==> src/rtl/tx_gearbox.sv <==
// tx_gearbox: 64b/66b transmit gearbox. It packs 2-bit sync headers and
// 32-bit payload beats into a continuous stream of 32-bit words. Every
// 16 blocks the leftover header bits fill one extra word. On that pause
// cycle o_tx_ready drops so the upstream scrambler stalls for one cycle.
module tx_gearbox #(
    parameter int DATA_WIDTH = 32,
    parameter int HDR_WIDTH  = 2
) (
    input  logic                  i_clk,
    input  logic                  i_reset,
    input  logic [DATA_WIDTH-1:0] i_tx_data,
    input  logic [HDR_WIDTH-1:0]  i_tx_sync_hdr,
    input  logic                  i_tx_sync_hdr_valid,
    input  logic                  i_tx_data_valid,
    output logic                  o_tx_ready,
    output logic [DATA_WIDTH-1:0] o_tx_data,
    output logic                  o_tx_data_valid,
    output logic                  o_align_err
);

    // Beats between pauses: each block leaves HDR_WIDTH extra bits, and a
    // full word of these extra bits is flushed once per pause.
    localparam int PAUSE_CNT = 2 * DATA_WIDTH / HDR_WIDTH;
    localparam int CW        = $clog2(PAUSE_CNT + 1);
    localparam int LW        = $clog2(DATA_WIDTH + 1);
    // The merged vector never holds more than two words. Before a header
    // beat the residual is at most DATA_WIDTH-HDR_WIDTH bits.
    localparam int EW        = 2 * DATA_WIDTH;

    logic [CW-1:0]         seq_cnt;
    logic                  parity;
    logic [DATA_WIDTH-1:0] residual;
    logic [LW-1:0]         res_len;

    logic                  pause;
    logic                  accept;
    logic [EW-1:0]         payload;
    logic [EW-1:0]         merged;
    logic [LW-1:0]         next_len;

    assign pause      = (seq_cnt == CW'(PAUSE_CNT));
    assign accept     = i_tx_data_valid && !pause;
    assign o_tx_ready = !pause;

    // Append the new beat above the residual bits. The header is placed
    // first on the wire, so it goes in the low bits of the payload.
    always_comb begin
        payload  = '0;
        next_len = res_len;
        if (!parity) begin
            payload  = EW'({i_tx_data, i_tx_sync_hdr});
            next_len = res_len + LW'(HDR_WIDTH);
        end else begin
            payload  = EW'(i_tx_data);
        end
        merged = EW'(residual) | (payload << res_len);
    end

    // Sequence counter, parity, residual store and the registered output word.
    always_ff @(posedge i_clk) begin
        if (i_reset) begin
            seq_cnt         <= '0;
            parity          <= 1'b0;
            residual        <= '0;
            res_len         <= '0;
            o_tx_data       <= '0;
            o_tx_data_valid <= 1'b0;
            o_align_err     <= 1'b0;
        end else if (pause) begin
            // Flush the full word of leftover header bits. No beat is taken.
            seq_cnt         <= '0;
            residual        <= '0;
            res_len         <= '0;
            o_tx_data       <= residual;
            o_tx_data_valid <= 1'b1;
            o_align_err     <= 1'b0;
        end else if (accept) begin
            seq_cnt         <= seq_cnt + CW'(1);
            parity          <= !parity;
            residual        <= merged[DATA_WIDTH +: DATA_WIDTH];
            res_len         <= next_len;
            o_tx_data       <= merged[DATA_WIDTH-1:0];
            o_tx_data_valid <= 1'b1;
            // Report the mismatch but keep the tracked parity. The stream is
            // not resynchronised.
            o_align_err     <= (i_tx_sync_hdr_valid != !parity);
        end else begin
            o_tx_data_valid <= 1'b0;
            o_align_err     <= 1'b0;
        end
    end

endmodule

==> config.mk <==
export PLATFORM = asap7
export DESIGN_NAME = tx_gearbox
export DESIGN_NICKNAME = d
export VERILOG_FILES = /design/src/rtl/tx_gearbox.sv
export SDC_FILE = /design/constraint.sdc
export NUM_CORES = 1
export LEC_CHECK = 0
export ABC_AREA = 1
export BUFFER_PORTS_ARGS = -buffer_cell BUFx2_ASAP7_75t_R
export CAP_MARGIN = 20
export CORE_ASPECT_RATIO = 0.9
export CORE_MARGIN = 2
export CORE_UTILIZATION = 50
export CORNER = BC
export CTS_BUF_LIST = BUFx8_ASAP7_75t_R
export CTS_CLUSTER_DIAMETER = 50
export CTS_CLUSTER_SIZE = 8
export DETAILED_ROUTE_END_ITERATION = 10
export PLACE_DENSITY = 0.82
export SYNTH_ARGS = -nofsm -noshare
export SYNTH_HDL_FRONTEND = slang
export SYNTH_SLANG_ARGS = --single-unit
export TNS_END_PERCENT = 50
==> constraint.sdc <==
# times in ps, capacitances in fF
create_clock -name i_clk -period 187 [get_ports i_clk]
set_input_delay 9.35 -clock i_clk [delete_from_list [all_inputs] [get_ports i_clk]]
set_output_delay 9.35 -clock i_clk [all_outputs]
set_load 5 [all_outputs]
# ---- Yosys cells after proc, flatten, opt, wreduce, memory -nomap -nowiden
# Index checks and enable logic that the tools add are counted.
dict set report word_totals {
  ff_bits 79
  in_bits 38
  out_inout_bits 35
  word_cells 29
}
dict set report op_classes {
  n_addsub 2
  eq_ne 2
  shift 1
  mux 5
  n_bitwise 4
  reduce_logical 8
}
# operator count
set op_table {}
lappend op_table {{$mux 32} 2}
lappend op_table {{$or 32x64->64} 1}
lappend op_table {{$shl 64x6->64} 1}
lappend op_table {{$mux 34} 1}
lappend op_table {{$add 6x1->6 const B} 1}
lappend op_table {{$add 6x2->6 const B} 1}
lappend op_table {{$eq 6x6->1 const B} 1}
lappend op_table {{$reduce_and 2->1} 2}
lappend op_table {{$not 1->1} 3}
lappend op_table {{$reduce_or 3->1} 1}
lappend op_table {{$logic_not 1->1} 2}
lappend op_table {{$mux 1} 2}
lappend op_table {{$reduce_bool 2->1} 1}
lappend op_table {{$reduce_or 2->1} 1}
lappend op_table {{$logic_and 1x1->1} 1}
lappend op_table {{$ne 1x1->1} 1}

# ---- Longest topological paths before layout
# Gate-level depths: netlist of run 1.
dict set report logic_depth {
  depth_word 5
  mapped_depth 12
  ltp_nobuf 9
}

# ---- Least setup slack after synthesis of run 1
# Ideal clock, no wire load.
dict set report synth_timing {
  kind {reg2reg}
  startpoint {register seq_cnt[1]}
  endpoint {register o_tx_data[2]}
  setup_ps 15.0
  arrival_time_ps 177.4
  t_required_ps 172.0
  path_slack_ps -5.4
  stages_incl_launch_ff 8
  period_less_slack_ps 192.4
  cell_sequence {DFFHQNx1 > AND4x1 > NAND2x2 > AND2x4 > INVx2 > BUFx2 > OA21x2 > OA21x2}
}
dict set report synth_between {
  elab_chain_cells 4
  elab_cells_between_ends 5
  cone_classes {eq/ne (1); mux (1); reduce/logical (3)}
}
# element line
set synth_rtl {}
lappend synth_rtl {{from (decl)} 30} ;# logic [CW-1:0] seq_cnt;
lappend synth_rtl {{from (signal assigned)} 78} ;# seq_cnt <= seq_cnt + CW'(1);
lappend synth_rtl {{$eq 6x6->1} 41} ;# assign pause = (seq_cnt == CW'(PAUSE_CNT));
lappend synth_rtl {{$logic_not 1->1} --}
lappend synth_rtl {{via o_tx_ready} 15} ;# output logic o_tx_ready,
lappend synth_rtl {{$logic_and 1x1->1} 42} ;# assign accept = i_tx_data_valid && !pause;
lappend synth_rtl {{$reduce_bool 2->1 (no source line)} --}
lappend synth_rtl {{to (signal assigned)} 74} ;# o_tx_data <= residual;
lappend synth_rtl {{to (signal assigned)} 82} ;# o_tx_data <= merged[DATA_WIDTH-1:0];
lappend synth_rtl {{to (decl)} 16} ;# output logic [DATA_WIDTH-1:0] o_tx_data,
# The timed path passes the listed nets, and every way through them passes these cells.
# A chain may end at the register's enable or synchronous reset.

# ---- Worst setup path in the final report of run 1
dict set report layout_timing {
  startpoint {register parity}
  endpoint {register residual[23]}
}
dict set report layout_between {
  elab_chain_cells 3
}
# element line
set layout_rtl {}
lappend layout_rtl {{from (decl)} 31} ;# logic parity;
lappend layout_rtl {{from (signal assigned)} 79} ;# parity <= !parity;
lappend layout_rtl {{$mux 34} 50} ;# if (!parity) begin
lappend layout_rtl {{$shl 64x6->64} 56} ;# merged = EW'(residual) | (payload << res_len);
lappend layout_rtl {{$or 32x64->64} 56}
lappend layout_rtl {{to (signal assigned)} 80} ;# residual <= merged[DATA_WIDTH +: DATA_WIDTH];
lappend layout_rtl {{to (decl)} 32} ;# logic [DATA_WIDTH-1:0] residual;
# No other way between the ends.

==> metrics.md, run 1 <==
| Metric | Value |
|---|---|
| FF-to-FF End | `residual[23]$_SDFFE_PP0P_` |
| First-pass GRT wire length | `3.79 mm` |
| Failing checks | `setup timing` |
| Remaining Overflow, GRT | `0` |
| Fin. Hold Viols | `0` |
| Core box area | `198 µm²` |
| Hold Path Sink | `o_align_err$_SDFF_PP0_` |
| CTS H-Tree Depth | `3` |
| DP HPWL | `1.90 mm` |
| CTS Buf Count | `9` |
| # fillers | `1010` |
| Max Clk Rate | `~4700 MHz` |
| Reg2Reg Setup Slack | `-24 ps` |
| Router iterations before antenna repair | `4` |
| Total wire length | `2.39 mm` |
| Reg2Reg Depth | `11` |
| Ports | `73` |
| CP bufs+invs | `4` |
| Result of the run | `finished, violations left` |
| Syn avg cell area | `0.115 µm²` |
| Initial core utilization | `51.4%` |
| Switch share | `37.5%` |
| Cell Pwr Density | `17600 nW/µm²` |
| Via Count | `around 8300` |
| Sw power | `778 µW` |
| CP max stage delay | `46 ps` |
| Worst Path Required | `219 ps` |
| Worst slew margin | `66.6%` |
| Final instance area | `118 µm²` |
| Critical path class | `flip-flop to flip-flop` |
| Clk pwr share | `25.5%` |
| Worst-margin pin slew | `107 ps` |
| Wirelength per Cell | `2.18 µm` |
| Cell mode on critical path | `OAI21x1` |
| Chip height | `17.5 µm` |
| Worst Hold Depth | `3` |
| DR WL M3 | `just over 1 mm` |
| WL M2 | `999 µm` |
| Worst-path clk slew | `15 ps` |
| Post-synthesis cell area | `roughly 100 µm²` |
| Final setup vio count | `63` |
| Minimum clock period | `211 ps` |
| Highest metal used | `M5` |
| Insertion delay to the later sink of the worst-skew pair | `42 ps` |
| Family with the most delay on the worst path | `buffers and inverters` |
| Combinational share of power | `40.6%` |
| Flops & latches, synth | `78` |
| CTS sink cnt | `between 70 and 80` |
| Slew Limit Fails | `0` |
| Yosys warnings | `1` |
| Overall Global Routing Usage | `8.68%` |
| Clock Tree Buf Depth | `2` |
| DRC | `0` |
| Die X-Extent | `19.0 µm` |
| Area after DPL | `~110 µm²` |
| Layout cell share with drive strength beyond 1 | `31.4%` |
| Vias in the first global route | `7141` |
| Area Growth Syn to Fin | `15.8%` |
| Max VDD drop | `5220 µV` |
| Pwr Total | `2.07 mW` |
| RSZ-0062 raised after global routing | `yes` |
| Slowest cell on the critical path | `DFFHQNx2` |
| Yosys cell types | `28` |
| Largest net degree at the start of global routing | `42` |
| Min-delay worst type | `primary input to flip-flop` |
| Max_cap viols | `0` |
| Fin crit share | `113%` |
| M4 wire len | `304 µm` |
| Root Driver | `BUFx8` |
| Internal power | `1.30 mW` |
| Vias/cell | `7.53` |
| FP Rows | `49` |
| Critical Path AT | `243 ps` |
| HP Start | `i_tx_sync_hdr_valid` |
| Syn Nets | `924` |
| CTS tree | `done` |
| Sequential share of the synthesized area | `22.4%` |
| Worst flop-to-flop path startpoint | `parity$_SDFFE_PP0P_` |
| Antenna diode instance count | `0` |
| Worst-path cell chain | `BUFx6f -> BUFx12f -> BUFx6f -> OAI21x1 -> NAND2x1 -> AOI21x1 -> OAI21x1 -> BUFx3 -> NOR2x2 -> OAI21x1 -> AOI21x1` |
| CP Launch Type | `flip-flop` |
| Critical Path Fanout Max | `8` |
| Clock Skews | `3.09 ps` |
| Die footprint | `~330 µm²` |
| 1st-iter DRT viols | `111` |
| Setup WS post-layout | `-23.5 ps` |
| LEAKAGE | `between 70 and 80 nW` |
| Port Buffers | `72` |
| Final ANT Viol Nets | `0` |
| Critical Path End Type | `flip-flop` |
| Sequential power share | `33.8%` |
| Syn Inst Count | `slightly below 900` |
| Final net count | `1031` |
| Placer Congestion | `0.590` |
==> per-stage QoR <==
| stage | setup TNS, ps | worst slack (ps) | hold WS (ps) | util (%) | std cells |
|---|---|---|---|---|---|
| floorplan | -40.9 | -2.41 | 17.6 | - | 886 |
| global placement | -1203 | -24.2 | 33.2 | 56.7 | 1062 |
| detailed placement | -1413 | -27.0 | 33.5 | 56.7 | 1062 |
| CTS | -751 | -16.3 | 1.54 | 59.1 | 1094 |
| global route | -1323 | -26.4 | 2.12 | 59.5 | 1096 |
| finish | -1090 | -23.5 | 3.29 | 59.5 | 1096 |
==> cells in the mapped netlist <==
| library cell | number | area share [%] |
|---|---|---|
| AND4x1 | 3 | 0.30 |
| BUFx4f | 3 | 0.34 |
| AOI21x1 | 193 | 22 |
| NOR2x1 | 34 | 2.9 |
| NAND3x1 | 1 | 0.16 |
| AOI211x1 | 1 | 0.17 |
| OAI21x1 | 137 | 16 |
| AND2x2 | 57 | 4.9 |
| BUFx2 | 38 | 2.7 |
| BUFx4 | 3 | 0.30 |
| BUFx3 | 17 | 1.5 |
| OR4x1 | 1 | 0.10 |
| OA211x2 | 1 | 0.11 |
| DFFHQNx1 | 78 | 22 |
| BUFx6f | 1 | 0.14 |
| INVx2 | 6 | 0.34 |
| INVx4 | 1 | 0.086 |
| XOR2x2 | 1 | 0.16 |
| AND2x4 | 9 | 1.3 |
| AO21x1 | 82 | 7.1 |
| NAND2x2 | 1 | 0.14 |
| AND3x1 | 14 | 1.2 |
| INVx1 | 63 | 2.7 |
| OA31x2 | 1 | 0.22 |
| OA21x2 | 30 | 3.0 |
| BUFx12f | 2 | 0.52 |
| NAND2x1 | 105 | 9.0 |
| BUFx5 | 3 | 0.34 |
==> how the worst max path moves through the flow <==
stage	startpoint	to	slack, ps	depth (start not counted)
floorplan	parity$_SDFFE_PP0P_	residual[28]$_SDFFE_PP0P_	-2	11
global placement	parity$_SDFFE_PP0P_	o_tx_data[7]$_SDFFE_PP0P_	-24	8
finish	parity$_SDFFE_PP0P_	residual[23]$_SDFFE_PP0P_	-24	11
CTS	parity$_SDFFE_PP0P_	o_tx_data[7]$_SDFFE_PP0P_	-16	10
global route	parity$_SDFFE_PP0P_	residual[29]$_SDFFE_PP0P_	-26	11
detailed placement	parity$_SDFFE_PP0P_	o_tx_data[7]$_SDFFE_PP0P_	-27	8
==> layout by cell type (no fill, tap or decap), drive strengths merged <==
master / n
AO21: 82
AOI211: 1
NAND3: 1
OA31: 1
NAND2: 106
INV: 77
BUF: 172
AND3: 14
AND4: 3
XOR2: 1
OAI21: 137
NOR2: 34
OA211: 1
AOI21: 193
AND2: 66
DFFHQN: 78
OA21: 30
OR4: 1
==> worst register-to-register path, stage by stage, from the launching register on <==
cell and delay, ps:
DFFHQNx2 46, BUFx6f 20, BUFx12f 17, BUFx6f 17, OAI21x1 12, NAND2x1 13
AOI21x1 15, OAI21x1 14, BUFx3 22, NOR2x2 9, OAI21x1 8, AOI21x1 10
==> logic make-up (layout without fill, tap and decap cells) <==
| family | after synthesis | after routing | synth area share, % |
|---|---|---|---|
| buffers and inverters | 137 | 249 | 8.98 |
| flip-flops | 78 | 78 | 22.4 |
| AO/OA/AOI/OAI | 445 | 445 | 48.4 |
| XOR/XNOR | 1 | 1 | 0.158 |
| AND/OR/NAND/NOR | 225 | 225 | 20.1 |
==> layout make-up <==
cell class / instances / area (µm²) / area share [%]
inverters: 70 / 3.27 / 2.77
well taps: 98 / 2.86 / 2.43
multi-input cells: 671 / 71.1 / 60.3
clock inverters: 5 / 0.394 / 0.334
clock buffers: 11 / 1.92 / 1.63
flip-flops and latches: 78 / 22.8 / 19.3
repair buffers: 161 / 15.4 / 13.0
repair inverters: 2 / 0.146 / 0.124
==> sequential cells by signal, summed over array words and instances (netlist names) <==
name	flops
seq_cnt	6
parity	1
o_tx_data_valid	1
o_align_err	1
res_len	5
o_tx_data	32
residual	32
==> power by group through the flow <==
stage          Clock [mW]  Sequential [mW]  Combinational (mW)
3_5_place_dp            0            0.721               0.802
2_1_floorplan           0            0.716               0.650
3_3_place_gp            0            0.720               0.795
5_1_grt             0.552            0.703               0.877
6_report            0.529            0.702               0.843
4_1_cts             0.528            0.702               0.829
==> timing repair <==
item | 4_1_cts | 5_1_grt
resized for setup | 16 | 20
hold endpoints to repair | 2 | 0
hold buffers | 3 | 0
gates cloned | 4 | 0
setup endpoints to repair | 64 | 64
setup buffers | 9 | 2
pin swaps | 34 | 54
==> layer usage <==
metal	GRT usage (%)	vias up
M1	-	3209
M2	23.1	4450
M3	14.9	550
M4	2.48	42
M5	1.85	0
M6	0	0
M7	0	-
(Power assumes the default switching activity.)
==> run 2: changes to the inputs <==
--- a/config.mk
+++ b/config.mk
@@ -6,7 +6,6 @@
 export NUM_CORES = 1
 export LEC_CHECK = 0
 export ABC_AREA = 1
-export BUFFER_PORTS_ARGS = -buffer_cell BUFx2_ASAP7_75t_R
 export CAP_MARGIN = 20
 export CORE_ASPECT_RATIO = 0.9
 export CORE_MARGIN = 2
@@ -16,7 +15,8 @@
 export CTS_CLUSTER_DIAMETER = 50
 export CTS_CLUSTER_SIZE = 8
 export DETAILED_ROUTE_END_ITERATION = 10
-export PLACE_DENSITY = 0.82
+export DONT_BUFFER_PORTS = 1
+export PLACE_DENSITY = 0.79
 export SYNTH_ARGS = -nofsm -noshare
 export SYNTH_HDL_FRONTEND = slang
 export SYNTH_SLANG_ARGS = --single-unit
==> run 2 against run 1 <==
The flow still finishes with violations (setup timing); largest power group unchanged; total power is 5.5% lower; largest cell class unchanged; cell area decreased by 5.3%; sequential share of layout area grew 1.1 points; setup slack better by 5.0 ps; critical path depth shrank 2; wire length shrank 0.84%.
==> metrics.md, run 2 (synthesis gave the netlist of run 1 again) <==
| Metric | Value |
|---|---|
| Result of the run | `finished, violations left` |
| Failing checks | `setup timing` |
| Wirelength per Cell | `2.31 µm` |
| Critical Path AT | `243 ps` |
| Worst Path Required | `225 ps` |
| Final setup vio count | `63` |
| Worst-margin pin slew | `88.9 ps` |
| Worst-path clk slew | `about 14 ps` |
| Max_cap viols | `0` |
| Cell mode on critical path | `OAI21x1` |
| Area of the multi-input gates | `70.6 µm²` |
| Area Growth Syn to Fin | `9.75%` |
| 1st-iter DRT viols | `110` |
| Worst-path cell chain | `BUFx6f -> BUFx12f -> AND2x4 -> OAI21x1 -> AOI21x1 -> OAI21x1 -> NOR2x1 -> AND2x2 -> OA21x2` |
| Critical Path Fanout Max | `9` |
| CTS H-Tree Depth | `3` |
| Area after DPL | `around 110 µm²` |
| Core box area | `198 µm²` |
| Placer Congestion | `0.601` |
| Register area | `22.8 µm²` |
| DRC | `0` |
| Slew Limit Fails | `0` |
| Setup WS post-layout | `-18.5 ps` |
| Port Buffers | `0` |
| Util after Layout | `~56%` |
| Commonest non-fill, non-tap cell in the layout | `AOI21x1` |
| Chip height | `17.5 µm` |
| Fin crit share | `110%` |
| Router iterations before antenna repair | `4` |
| Ports | `73` |
| Clock Tree Buf Depth | `2` |
| Largest net degree at the start of global routing | `34` |
| First-pass GRT wire length | `3.71 mm` |
| Critical Path End Type | `flip-flop` |
| CP Launch Type | `flip-flop` |
| Remaining Overflow, GRT | `0` |
| Die X-Extent | `~19 µm` |
| Minimum clock period | `206 ps` |
| Clock Skews | `~3.1 ps` |
| CTS tree | `done` |
| Cells after DPL | `992` |
| RSZ-0062 raised after global routing | `yes` |
| Top Registers | `o_tx_data: 32 flops, residual: 32 flops, seq_cnt: 6 flops` |
| CTS sink cnt | `78` |
| Vias/cell | `7.69` |
| Max Clk Rate | `4870 MHz` |
| Family with the most delay on the worst path | `compound AO/OA/AOI/OAI gates` |
| Final net count | `958` |
| Slowest cell on the critical path | `DFFHQNx2` |
| CP max stage delay | `around 54 ps` |
| Hold Worst Slack | `about 6.5 ps` |
| CTS Buf Count | `9` |
| Vias in the first global route | `6902` |
| Max VDD drop | `5210 µV` |
| Critical path class | `flip-flop to flip-flop` |
| Most frequent cells in the layout | `AOI21x1, OAI21x1, NAND2x1` |
| Fin. Hold Viols | `0` |
| Cell Count, Final, Fillers Out | `1023` |
| Pwr Total | `1.96 mW` |
| Root Driver | `BUFx8` |
| Final instance area | `112 µm²` |
| Total wire length | `between 2 and 2.5 mm` |
| Initial core utilization | `51.4%` |
| # fillers | `slightly above 1000` |
| Antenna diode instance count | `0` |
| Die footprint | `334 µm²` |
| CP bufs+invs | `2` |
| LEAKAGE | `70.6 nW` |
| Layout cell share with drive strength beyond 1 | `24.9%` |
| Overall Global Routing Usage | `8.63%` |
| Worst slew margin | `72.2%` |
| Via Count | `7868` |
| Insertion delay to the later sink of the worst-skew pair | `42 ps` |
| Final ANT Viol Nets | `0` |
| Cell Pwr Density | `17600 nW/µm²` |
| Min-delay worst type | `primary input to flip-flop` |
| FP Rows | `49` |
| DP HPWL | `roughly 1.9 mm` |
==> run 2: timing repair <==
item,4_1_cts,5_1_grt
endpoints found under the setup margin,65,65
setup buffers,7,1
gates cloned,1,0
pin swaps,55,55
hold buffers,6,0
hold endpoints to repair,31,0
gates resized for setup,27,3
==> run 2: report_power, final <==
part | leakage (nW) | internal, mW | switching [mW]
Combinational | 56.2 | 0.295 | 0.478
Sequential | 12.6 | 0.678 | 0.0241
Clock | 1.69 | 0.235 | 0.249
Total | 70.6 | 1.21 | 0.751
==> run 2: routing by layer <==
layer	global-route usage [%]	wire length, µm
M4	4.36	419
M3	14.6	989
M7	0	0
M5	1.90	52
M2	21.5	903
M6	0	0
==> run 2: final timing paths <==
| kind | start | endpoint | slack, ps | cells past startpoint |
|---|---|---|---|---|
| worst max-delay path | parity$_SDFFE_PP0P_ | o_tx_data[5]$_SDFFE_PP0P_ | -19 | 9 |
| worst min-delay path | i_tx_data_valid | parity$_SDFFE_PP0P_ | 6 | 4 |
| worst max register to register | parity$_SDFFE_PP0P_ | o_tx_data[5]$_SDFFE_PP0P_ | -19 | 9 |
| worst min register to register | residual[18]$_SDFFE_PP0P_ | residual[18]$_SDFFE_PP0P_ | 44 | 2 |
==> run 2: cell type report <==
class,instances,share of cell area (%)
multi-input combinational,671,63.3
sequential,78,20.4
timing repair buffer,90,8.86
inverter,70,2.89
tap,98,2.56
clock buffer,9,1.41
clock inverter,7,0.627
==> run 2: tightest hold or removal path: stages <==
cell     delay [ps]
INVx1             7
AOI21x1          13
NAND2x2          15
AOI21x1          11
==> run 2: per-stage QoR <==
stage	setup slack [ps]	TNS, ps
2_1_floorplan	-2.41	-40.9
3_3_place_gp	-20.8	-948
3_5_place_dp	-25.1	-1099
6_report	-18.5	-807
5_1_grt	-23.0	-1206
4_1_cts	-13.7	-587
==> run 3: changes to the inputs <==
--- a/config.mk
+++ b/config.mk
@@ -9,14 +9,14 @@
 export CAP_MARGIN = 20
 export CORE_ASPECT_RATIO = 0.9
 export CORE_MARGIN = 2
-export CORE_UTILIZATION = 50
+export CORE_UTILIZATION = 45
 export CORNER = BC
 export CTS_BUF_LIST = BUFx8_ASAP7_75t_R
 export CTS_CLUSTER_DIAMETER = 50
 export CTS_CLUSTER_SIZE = 8
 export DETAILED_ROUTE_END_ITERATION = 10
 export DONT_BUFFER_PORTS = 1
-export PLACE_DENSITY = 0.79
+export PLACE_DENSITY = 0.73
 export SYNTH_ARGS = -nofsm -noshare
 export SYNTH_HDL_FRONTEND = slang
 export SYNTH_SLANG_ARGS = --single-unit
==> run 3 against run 2 <==
The flow still finishes with violations (setup timing); total power down 0.82%; clock skew shrank 0.12 ps; combinational power is essentially flat; flip-flop and latch count stayed put; via count rose by 1.4%; clock power fell by 4%; critical path type unchanged.
==> metrics.md, run 3 (synthesis gave the netlist of run 1 again) <==
| Metric | Value |
|---|---|
| Result of the run | `finished, violations left` |
| Failing checks | `setup timing` |
| FF-to-FF End | `o_tx_data[4]$_SDFFE_PP0P_` |
| Area after DPL | `107 µm²` |
| CTS tree | `done` |
| Min-delay worst type | `primary input to flip-flop` |
| Final net count | `955` |
| Overall Global Routing Usage | `8.23%` |
| Cells after DPL | `999` |
| LEAKAGE | `70.2 nW` |
| Top Registers | `o_tx_data: 32 flops, residual: 32 flops, seq_cnt: 6 flops` |
| Max Clk Rate | `4720 MHz` |
| Cell Pwr Density | `~17000 nW/µm²` |
| Core box area | `221 µm²` |
| Clock Tree Buf Depth | `2` |
| Final setup vio count | `between 60 and 70` |
| Critical Path AT | `between 200 and 250 ps` |
| Die X-Extent | `between 15 and 20 µm` |
| Reg2Reg Setup Slack | `-25 ps` |
| Chip height | `18.3 µm` |
| Reg2Reg Depth | `9` |
| Layout cell share with drive strength beyond 1 | `approximately 25%` |
| CP bufs+invs | `2` |
| Fin crit share | `113%` |
| Largest net degree at the start of global routing | `42` |
| Antenna diode instance count | `0` |
| CTS Buf Count | `9` |
| Total wire length | `2.47 mm` |
| Clock Skews | `3.01 ps` |
| CP Capture Point | `o_tx_data[4]$_SDFFE_PP0P_` |
| Vias in the first global route | `6860` |
| # fillers | `about 1200` |
| Insertion delay to the later sink of the worst-skew pair | `42 ps` |
| Setup WS post-layout | `-24.9 ps` |
| Wirelength per Cell | `between 2 and 2.5 µm` |
| Final instance area | `111 µm²` |
| Ports | `73` |
| Most frequent cells in the layout | `AOI21x1, OAI21x1, NAND2x1` |
| Via Count | `7980` |
| First-pass GRT wire length | `3.84 mm` |
| Die footprint | `362 µm²` |
| Placer Congestion | `0.599` |
| Port Buffers | `0` |
| Final ANT Viol Nets | `0` |
| CP Launch Type | `flip-flop` |
| CTS sink cnt | `between 70 and 80` |
| Worst slew margin | `73.1%` |
| Setup TNS | `-1164 ps` |
| Critical Path Fanout Max | `7` |
| Initial core utilization | `between 40 and 50%` |
| Commonest non-fill, non-tap cell in the layout | `AOI21x1` |
| RSZ-0062 raised after global routing | `yes` |
| 1st-iter DRT viols | `~140` |
| Root Driver | `BUFx8` |
| DP HPWL | `1.98 mm` |
| Cell mode on critical path | `AO21x1` |
| CP max stage delay | `53 ps` |
| Worst flop-to-flop path startpoint | `parity$_SDFFE_PP0P_` |
| Slowest cell on the critical path | `DFFHQNx2` |
| Worst-path clk slew | `14 ps` |
| CP startpoint | `parity$_SDFFE_PP0P_` |
| Fin. Hold Viols | `0` |
| Worst Hold Depth | `3` |
| Family with the most delay on the worst path | `compound AO/OA/AOI/OAI gates` |
| Max VDD drop | `7310 µV` |
| Critical path class | `flip-flop to flip-flop` |
| Worst-margin pin slew | `between 80 and 90 ps` |
| Vias/cell | `7.79` |
| Slew Limit Fails | `0` |
| CTS H-Tree Depth | `3` |
| Worst-path cell chain | `BUFx6f -> INVx8 -> NAND2x1 -> AO21x1 -> AOI21x1 -> OAI21x1 -> NOR2x1 -> AO21x1 -> AND2x4` |
| Worst Path Required | `around 220 ps` |
| Router iterations before antenna repair | `4` |
| Cell Count, Final, Fillers Out | `1025` |
| Minimum clock period | `212 ps` |
| DRC | `0` |
| Area Growth Syn to Fin | `9.35%` |
| FP Rows | `52` |
| Stages on worst setup path | `9` |
| Critical Path End Type | `flip-flop` |
| Remaining Overflow, GRT | `0` |
| Max_cap viols | `0` |
run 3: metrics by stage:
stage / worst slack, ps / power (mW) / util [%] / hold WS, ps
after CTS: -18.8 / 1.94 / 50.1 / 1.25
after floorplan: -2.41 / 1.37 / - / 17.6
after global routing: -27.5 / 2.00 / 50.2 / 1.29
after global placement: -25.9 / 1.46 / 48.4 / 10.4
after detailed placement: -29.4 / 1.47 / 48.4 / 10.8
final: -24.9 / 1.94 / 50.2 / 1.89
run 3: how the worst min path moves through the flow:
stage / slack, ps / startpoint / endpoint
floorplan: 18 / i_tx_data_valid / seq_cnt[0]$_SDFFE_PP0P_
global placement: 10 / i_reset / o_tx_data_valid$_SDFF_PP0_
detailed placement: 11 / i_reset / o_tx_data_valid$_SDFF_PP0_
CTS: 1 / i_tx_sync_hdr_valid / o_align_err$_SDFF_PP0_
global route: 1 / i_tx_sync_hdr_valid / o_align_err$_SDFF_PP0_
finish: 2 / i_tx_sync_hdr_valid / o_align_err$_SDFF_PP0_
run 3: cell type report:
type	count	area, µm²	share of cell area, %
repair buffers	85	9.29	8.35
clock inverters	6	0.379	0.341
inverters	70	3.28	2.95
repair inverters	2	0.262	0.236
clock buffers	9	1.57	1.42
multi-input cells	671	70.6	63.5
well taps	104	3.03	2.73
flip-flops and latches	78	22.8	20.5
run 3: where the power goes:
group | switching (mW) | internal (mW) | leakage, nW
Sequential | 0.0237 | 0.679 | 12.6
Clock | 0.238 | 0.230 | 1.60
Combinational | 0.484 | 0.290 | 56.0
Total | 0.746 | 1.20 | 70.2
run 3: layer usage:
layer,vias up,GRT usage (%),routed length (µm)
M1,3056,-,-
M2,4316,22.2,1030
M3,568,13.6,1040
M4,40,3.13,354
M5,0,1.47,45
M6,0,0,0
M7,-,0,0
run 3: tightest hold or removal path, stage by stage:
cell and delay [ps]:
BUFx2 12, OA211x2 21, BUFx2 13
run 3: timing repair:
item / in CTS / in global routing
hold endpoints to repair: 33 / 0
gates cloned: 2 / 0
pin swaps: 28 / 75
setup endpoints to repair: 64 / 64
setup buffers: 1 / 1
hold buffers: 7 / 0
gates resized for setup: 26 / 6
